File: src/rtl/hist_pkg.sv
`default_nettype none
// ============================================================================
//  Module      : hist_pkg
//  Description : Shared types and constants for the histogram readout
//                transmitter: FSM state encoding, default frame marker,
//                clear-pulse length and frame length helper.
//  Revision    : 1.0  initial release
// ============================================================================
package hist_pkg;

    // Readout FSM states; CLEAR is only reachable with HIST_CLEAR_AFTER_READ_EN
    typedef enum logic [2:0] {
        ST_IDLE  = 3'd0,
        ST_SNAP  = 3'd1,
        ST_HDR   = 3'd2,
        ST_CNT   = 3'd3,
        ST_DATA  = 3'd4,
        ST_CSUM  = 3'd5,
        ST_CLEAR = 3'd6
    } hist_state_e;

    localparam logic [7:0] HDR_BYTE_DEFAULT = 8'hA5;

    // Long enough to pass through the histogram block's 2-stage synchronizer
    localparam int CLEAR_CYCLES = 4;

    // Header + count + payload + checksum
    function automatic int frame_len(input int nbins, input int binw);
        return 3 + nbins * (binw / 8);
    endfunction

endpackage
`default_nettype wire

File: src/rtl/hist_byte_mux.sv
`default_nettype none
// ============================================================================
//  Module      : hist_byte_mux
//  Description : Combinational selection of byte [byte_idx] of snapshot
//                entry [bin_idx]. Out-of-range indices return 0.
//  Revision    : 1.0  initial release
// ============================================================================
module hist_byte_mux #(
    parameter int NBINS = 8,
    parameter int BINW  = 32
) (
    input  logic [NBINS*BINW-1:0] snap,
    input  logic [7:0]            bin_idx,
    input  logic [1:0]            byte_idx,
    output logic [7:0]            data_byte
);

    // Select one byte of the snapshot; entries are packed LSB-first
    always_comb begin
        data_byte = 8'h00;
        for (int i = 0; i < NBINS; i++) begin
            for (int j = 0; j < BINW / 8; j++) begin
                if (bin_idx == 8'(i) && byte_idx == 2'(j)) begin
                    data_byte = snap[i*BINW + j*8 +: 8];
                end
            end
        end
    end

endmodule
`default_nettype wire

File: src/rtl/hist_readout_tx.sv
`default_nettype none
// ============================================================================
//  Module      : hist_readout_tx
//  Description : Snapshots NBINS histogram words on a start rising edge and
//                streams them as a framed byte sequence
//                (HDR, COUNT, DATA LSB-first, XOR checksum) over a
//                valid/ready byte interface.
//                Optional macro HIST_CLEAR_AFTER_READ_EN: after the frame,
//                hold resethist high for CLEAR_CYCLES cycles before idling.
//  Revision    : 1.0  initial release
// ============================================================================
module hist_readout_tx
    import hist_pkg::*;
#(
    parameter int         NBINS    = 8,
    parameter int         BINW     = 32,
    parameter logic [7:0] HDR_BYTE = HDR_BYTE_DEFAULT
) (
    input  logic                  clkin,
    input  logic                  nrst,
    input  logic                  start,
    input  logic [NBINS*BINW-1:0] hist_flat,
    input  logic                  tx_ready,
    output logic [7:0]            tx_data,
    output logic                  tx_valid,
    output logic                  busy,
    output logic                  done,
    output logic                  resethist
);

    localparam logic [1:0] LAST_BYTE = 2'(BINW / 8 - 1);
    localparam logic [7:0] LAST_BIN  = 8'(NBINS - 1);
    localparam logic [7:0] CNT_BYTE  = 8'(NBINS);

    hist_state_e           state;
    logic                  start_d;
    logic                  start_rise;
    logic                  xfer;
    logic [NBINS*BINW-1:0] snap;
    logic [7:0]            bin_idx;
    logic [1:0]            byte_idx;
    logic [7:0]            csum;
    logic [7:0]            data_byte;

    assign start_rise = start & ~start_d;
    assign xfer       = tx_valid & tx_ready;

    // Outputs decode directly from the state register so reset clears them at once
    assign tx_valid = (state == ST_HDR) || (state == ST_CNT) ||
                      (state == ST_DATA) || (state == ST_CSUM);
    assign busy     = (state != ST_IDLE);

    hist_byte_mux #(
        .NBINS (NBINS),
        .BINW  (BINW)
    ) u_byte_mux (
        .snap      (snap),
        .bin_idx   (bin_idx),
        .byte_idx  (byte_idx),
        .data_byte (data_byte)
    );

    // Byte presented to the sink; stable while stalled because it depends only on registers
    always_comb begin
        case (state)
            ST_HDR:  tx_data = HDR_BYTE;
            ST_CNT:  tx_data = CNT_BYTE;
            ST_DATA: tx_data = data_byte;
            ST_CSUM: tx_data = csum;
            default: tx_data = 8'h00;
        endcase
    end

`ifdef HIST_CLEAR_AFTER_READ_EN
    logic [2:0] clr_cnt;

    assign resethist = (state == ST_CLEAR);

    // Counts cycles spent in CLEAR
    always_ff @(posedge clkin or negedge nrst) begin
        if (!nrst) begin
            clr_cnt <= 3'd0;
        end else if (state == ST_CLEAR) begin
            clr_cnt <= clr_cnt + 3'd1;
        end else begin
            clr_cnt <= 3'd0;
        end
    end
`else
    assign resethist = 1'b0;
`endif

    // Start edge detector history
    always_ff @(posedge clkin or negedge nrst) begin
        if (!nrst) begin
            start_d <= 1'b0;
        end else begin
            start_d <= start;
        end
    end

    // Readout FSM with snapshot, index counters, checksum and done pulse
    always_ff @(posedge clkin or negedge nrst) begin
        if (!nrst) begin
            state    <= ST_IDLE;
            snap     <= '0;
            bin_idx  <= 8'd0;
            byte_idx <= 2'd0;
            csum     <= 8'h00;
            done     <= 1'b0;
        end else begin
            done <= 1'b0;
            if (xfer && state != ST_CSUM) begin
                csum <= csum ^ tx_data;
            end
            case (state)
                ST_IDLE: begin
                    if (start_rise) begin
                        state <= ST_SNAP;
                    end
                end
                ST_SNAP: begin
                    snap     <= hist_flat;
                    csum     <= 8'h00;
                    bin_idx  <= 8'd0;
                    byte_idx <= 2'd0;
                    state    <= ST_HDR;
                end
                ST_HDR: begin
                    if (xfer) begin
                        state <= ST_CNT;
                    end
                end
                ST_CNT: begin
                    if (xfer) begin
                        state <= ST_DATA;
                    end
                end
                ST_DATA: begin
                    if (xfer) begin
                        if (byte_idx == LAST_BYTE) begin
                            byte_idx <= 2'd0;
                            if (bin_idx == LAST_BIN) begin
                                state <= ST_CSUM;
                            end else begin
                                bin_idx <= bin_idx + 8'd1;
                            end
                        end else begin
                            byte_idx <= byte_idx + 2'd1;
                        end
                    end
                end
                ST_CSUM: begin
                    if (xfer) begin
                        done <= 1'b1;
`ifdef HIST_CLEAR_AFTER_READ_EN
                        state <= ST_CLEAR;
`else
                        state <= ST_IDLE;
`endif
                    end
                end
`ifdef HIST_CLEAR_AFTER_READ_EN
                ST_CLEAR: begin
                    if (clr_cnt == 3'(CLEAR_CYCLES - 1)) begin
                        state <= ST_IDLE;
                    end
                end
`endif
                default: state <= ST_IDLE;
            endcase
        end
    end

endmodule
`default_nettype wire

File: config.mk
export PLATFORM = asap7
export DESIGN_NAME = hist_readout_tx
export DESIGN_NICKNAME = d
export VERILOG_FILES = /design/src/rtl/hist_pkg.sv /design/src/rtl/hist_byte_mux.sv /design/src/rtl/hist_readout_tx.sv
export SDC_FILE = /design/constraint.sdc
export NUM_CORES = 1
export LEC_CHECK = 0
export BUFFER_PORTS_ARGS = -buffer_cell BUFx2_ASAP7_75t_R
export CAP_MARGIN = 10
export CORE_ASPECT_RATIO = 2
export CORE_UTILIZATION = 25
export CORNER = TC
export CTS_CLUSTER_DIAMETER = 10
export DETAILED_ROUTE_END_ITERATION = 10
export PLACE_DENSITY = 0.45
export SYNTH_ARGS = -nofsm -noshare
export SYNTH_HDL_FRONTEND = slang
export SYNTH_SLANG_ARGS = --single-unit
File: constraint.sdc
# times in ps, capacitances in fF
create_clock -name clkin -period 600 [get_ports clkin]
set_input_delay 30 -clock clkin [delete_from_list [all_inputs] [get_ports clkin]]
set_output_delay 30 -clock clkin [all_outputs]
set_load 2 [all_outputs]
-- Word-level counts from Yosys, hierarchy flattened
Cells that the tools add are included.
- register bits: 279
- output and inout port bits: 12
- logic and storage cells: 134
- $add $sub $neg: 2
- equality and inequality tests: 24
- multiplexer cells: 52
- bitwise logic cells: 4
- reductions and logical operators: 45
- operator list (kind ; count):
    $mux 8 ; 37
    $logic_and 1x1->1 ; 33
    $eq 8x3->1 const B ; 4
    $pmux 8 s4 ; 1
    $mux 3 ; 7
    $pmux 3 s6 ; 1
    $eq 8x2->1 const B ; 2
    $pmux 8 s2 ; 1
    $ne 2x2->1 const B ; 6
    $add 8x1->8 const B ; 1
    $eq 8x1->1 const B ; 1
    $logic_not 8->1 ; 1
    $xor 8x8->8 ; 1
    $reduce_and 7->1 ; 1
    $eq 3x2->1 const B ; 2
    $eq 3x3->1 const B ; 2
    $eq 2x2->1 const B ; 2
    $mux 2 ; 2
    $ne 2x1->1 const B ; 2
    $pmux 2 s2 ; 1
    $reduce_and 4->1 ; 1
    $reduce_bool 2->1 ; 2
    $eq 3x1->1 const B ; 1
    $logic_not 3->1 ; 1
    other kinds (10) ; 14

-- Depth between registers and ports, before layout
- depth in word-level cells: 38
- gate-level depth with buffers: 13

-- Modules after synthesis
Synthesis repeated with hierarchy kept, for this count alone.
- cell total of the unflattened synthesis: 1593
- area total of the unflattened synthesis: 214.618 sq um
- modules (own cells, without submodules) (module ; times used ; cells each ; area each (sq um) ; sequential area each (sq um)):
    hist_readout_tx ; 1 ; 1275 ; 181.098 ; 105.763
    hist_byte_mux ; 1 ; 318 ; 33.519 ; 0.000

-- Worst setup path after synthesis
OpenSTA, ideal clock, no wires.
- kind: reg-to-reg
- from: register bin_idx[5]
- to: register csum[6]
- arrival time: 415.6 ps
- data required time: 581.2 ps
- path slack: 165.6 ps
- cell stages (with the launch flop): 12
- buffers on the path: 1
- clock period less this slack: 434.4 ps
- cell sequence: DFFASRHQNx1 AND5x2 AND4x1 BUFx6f NAND2x2 OA22x2 OA211x2 OA211x2 OA21x2 OR4x1 XOR2x2 AND2x2
- word-level cells in the longest chain between the ends: 38
- ends and longest elaborated chain (what ; line ; source):
    from (decl) ; hist_readout_tx.sv:40 ; logic [7:0] bin_idx;
    from (signal assigned) ; hist_readout_tx.sv:146 ; bin_idx <= bin_idx + 8'd1;
    $logic_not 8->1 ; hist_byte_mux.sv:23 ; if (bin_idx == 8'(i) && byte_idx == 2'(j)) begin
    $logic_and 1x1->1 ; hist_byte_mux.sv:23 ;
    $mux 8 (31 in a row) ; hist_byte_mux.sv:23 ;
    $mux 8 * ; hist_byte_mux.sv:23 ;
    $pmux 8 s4 * ; hist_readout_tx.sv:65 ; case (state)
    $xor 8x8->8 * ; hist_readout_tx.sv:114 ; csum <= csum ^ tx_data;
    $mux 8 * ; hist_readout_tx.sv:113 ; if (xfer && state != ST_CSUM) begin
    $mux 8 * ; hist_readout_tx.sv:116 ; case (state)
    to (signal assigned) ; hist_readout_tx.sv:114 ;
    to (decl) ; hist_readout_tx.sv:42 ; logic [7:0] csum;
Mark *: on every way between the ends. The rest lies on a longest branch, timed or not. The select of a mux whose other input is x is not followed.
A chain may end at the register's enable or synchronous reset.

-- Worst setup path in the final report
- from: register bin_idx[5]
- to: output tx_data[2]
- word-level cells in the longest chain between the ends: 35
- ends and longest elaborated chain (what ; line ; source):
    $logic_not 8->1 ; hist_byte_mux.sv:23 ;
    $logic_and 1x1->1 ; hist_byte_mux.sv:23 ;
    $mux 8 (31 in a row) ; hist_byte_mux.sv:23 ;
    $mux 8 * ; hist_byte_mux.sv:23 ;
    $pmux 8 s4 * ; hist_readout_tx.sv:65 ;
    to (decl) ; hist_readout_tx.sv:24 ; output logic [7:0] tx_data,
Mark *: on every way between the ends. The rest lies on a longest branch, timed or not.

==> flow_metrics.py <==
metrics = {
    "floorplanning": {
        "fp-row-count": 152,
        "io-pin-count": 272,
        "chipHeight_um": 43.1,
        "coreArea_um2": 842,
        "start_util_pct": 25.1,
        "die_w_um": 22.6,
        "die_area_um2": 974,
    },
    "clock_tree": {
        "ctsLongestPathBuffers": 3,
        "insertion_delay_ps": 91,
        "clk_pin_slew_worst_paths_ps": 18,
        "htree_levels": 1,
        "cts.sinks": 279,
        "cts_tree": "done",
        "cts-root-buf": "BUFx8",
        "cts-buffers-inserted": 17,
    },
    "timing": {
        "slew_violations": 0,
        "min_period_ps": 585,
        "layout_setup_ws_ps": 15.1,
        "finalClockSkew_ps": 9.46,
        "tightestPinTransition_ps": 225,
        "finalHoldViolations": 0,
        "maxSlewHeadroom_pct": 29.6,
        "setup_violations": 0,
        "fin_crit_sh_pct": 97.5,
        "timing.hold.ws_ps": 5.46,
        "max_freq_mhz": 1710,
    },
    "power_and_ir_drop": {
        "switching_share_pct": 36.1,
        "p_comb_share_pct": 47.3,
        "p_leak_nw": 225,
        "p_int_w": 0.00185,
        "p_per_area_nw_per_um2": 9510,
        "vdd_drop_max_mv": 3.40,
        "p_clk_share_pct": 14.8,
        "switchingPower_w": 0.00104,
        "power_frac_seq_pct": 37.9,
    },
    "setup_path": {
        "worstPathMaxFanout": 19,
        "critPathCaptureType": "output port",
        "critPathLaunchType": "register",
        "cp.required_ps": 570,
        "crit_arrival_ps": 555,
        "critical_path_class": "reg2out",
    },
    "cells_and_area": {
        "finish.instance_area_um2": 304,
        "seq_area_um2": 106,
        "layout-drive-gt1-share_pct": 47.3,
        "synthToLayoutAreaGrowth_pct": 43.8,
        "fillers": 4271,
        "layout_common_cells": "BUFx2 (931), AO21x1 (294), DFFASRHQNx1 (279), TIEHIx1 (279), NOR2x1 (157)",
        "fin_util_pct": 36.1,
        "num_antenna_cells": 0,
        "final_common_cell": "BUFx2",
        "multi_input_area_um2": 92.3,
        "nets": 2891,
    },
    "synthesis": {
        "synth-seq-cells": 279,
        "synthFlopType": "DFFASRHQNx1",
        "ys_async_sr_fraction_pct": 100,
        "ys_seq_area_share_pct": 50.0,
        "yosysWarningCount": 1,
        "netlist_area_um2": 212,
        "synth_cells": 1471,
        "syn_area_per_cell_um2": 0.144,
        "synth.distinct_cells": 41,
    },
    "placement": {
        "postPlaceCellArea_um2": 248,
        "io_buffers": 270,
        "place_congestion": 0.592,
        "post-place-ws_ps": 83.3,
        "dpl.hpwl_um": 5010,
    },
    "flow_run": {
        "drv_cap": 0,
    },
    "global_routing": {
        "grt_usage_pct": 8.27,
        "grt_start_max_net_pins": 122,
        "grt_pass1_wl_um": 9990,
        "overflow": 0,
        "grt_pass1_vias": 15900,
    },
    "routing": {
        "firstDrtPassIters": 6,
        "routed_wl_um": 6980,
        "wire_per_inst_um": 2.37,
        "drc_errors": 0,
        "drt_iter0_markers": 599,
        "via_count": 18900,
        "vias_per_cell": 6.42,
        "drtAntennaViolNets": 0,
    },
    "min_path": {
        "hold_class": "in2reg",
    },
    "status": {
        "status": "complete, no violations",
    },
}
-- worst max-delay path, stage by stage, from the launching register on --
cell,delay [ps]
DFFASRHQNx1,74
AND5x2,73
AND4x1,84
NAND2x1,45
OA222x2,46
OA211x2,40
AO221x1,37
NAND2x1,13
AO21x1,22
BUFx2,23
-- per-stage QoR --
stage / TNS (ps) / std cells / power, W
finish: 0 / 2946 / 0.00289
global route: -0.156 / 2946 / 0.00301
CTS: 0 / 2733 / 0.00287
detailed placement: 0 / 2247 / 0.00221
global placement: 0 / 2247 / 0.00221
floorplan: 0 / 1749 / 0.00200
-- metal layers --
metal / global-route usage (%) / vias up / wire length [µm]
M1: - / 7077 / -
M2: 22.9 / 10600 / 3180
M3: 14.8 / 1088 / 3050
M4: 1.66 / 110 / 579
M5: 1.48 / 4 / 169
M6: 0 / 0 / 0
M7: 0 / - / 0
-- final cells by class --
type / instances / share of cell area (%)
inverters: 138 / 1.99
multi-input cells: 951 / 30.3
repair buffers: 964 / 23.6
tie cells: 280 / 4.03
well taps: 304 / 2.91
clock inverters: 9 / 0.455
flip-flops and latches: 279 / 34.8
clock buffers: 21 / 1.89
-- synth_stat cells, types with 2 or more instances --
cell	instances	share of area [%]
XOR2x2	2	0.15
NOR2x1	157	6.5
OR5x1	10	0.55
OR3x1	21	0.87
AOI211x1	2	0.17
INVx2	2	0.055
AND4x1	17	0.82
OAI21x1	14	0.77
OAI22x1	10	0.69
AND2x2	145	6.0
INVx1	136	2.8
DFFASRHQNx1	279	50
BUFx3	5	0.21
BUFx2	95	3.3
OA222x2	7	0.58
OA211x2	17	0.94
OA21x2	31	1.5
OR4x1	10	0.48
AO33x2	9	0.62
NAND2x1	45	1.9
OA22x2	19	1.3
AND5x1	12	0.66
AND3x1	48	2.0
AO32x1	24	1.3
AO222x2	4	0.33
AOI22x1	2	0.14
AOI21x1	17	0.94
AO221x1	14	0.96
AO31x2	2	0.22
OR2x2	11	0.45
AO21x1	294	12
-- kinds of logic after synthesis --
group	share of synthesized area (%)
other	0.0414
flip-flops	50.0
AND/OR/NAND/NOR	20.5
AO/OA/AOI/OAI	22.9
XOR/XNOR	0.227
buffers and inverters	6.42
-- power groups by stage --
| stage | clock network (W) | registers [W] | logic [W] |
|---|---|---|---|
| finish | 0.000427 | 0.00110 | 0.00137 |
| floorplan | 0 | 0.00106 | 0.000942 |
| global route | 0.000451 | 0.00111 | 0.00144 |
| CTS | 0.000436 | 0.00110 | 0.00133 |
| detailed placement | 0 | 0.00111 | 0.00110 |
| global placement | 0 | 0.00111 | 0.00110 |
-- final timing paths --
path	from	end	slack, ps	depth (start not counted)
max in group asynchronous	nrst	snap[28]	519	4
hold / removal	hist_flat[122]	snap[122]	5	4
hold reg to reg	bin_idx[6]	bin_idx[6]	68	1
min in group asynchronous	nrst	snap[100]	6	4
setup / recovery	bin_idx[5]	tx_data[2]	15	9
setup reg to reg	bin_idx[5]	csum[2]	94	9
-- registers in the layout, indices dropped and copies added, names as in the netlist --
register  count
snap        256
state         3
csum          8
bin_idx       8
byte_idx      2
done          1
start_d       1
-- what timing repair did --
action                                  CTS  global route
endpoints found under the setup margin    1             3
setup buffers                             0             5
hold buffers                            456           207
hold endpoints to repair                341           106
No activity file was read; power rests on OpenSTA's default activity.
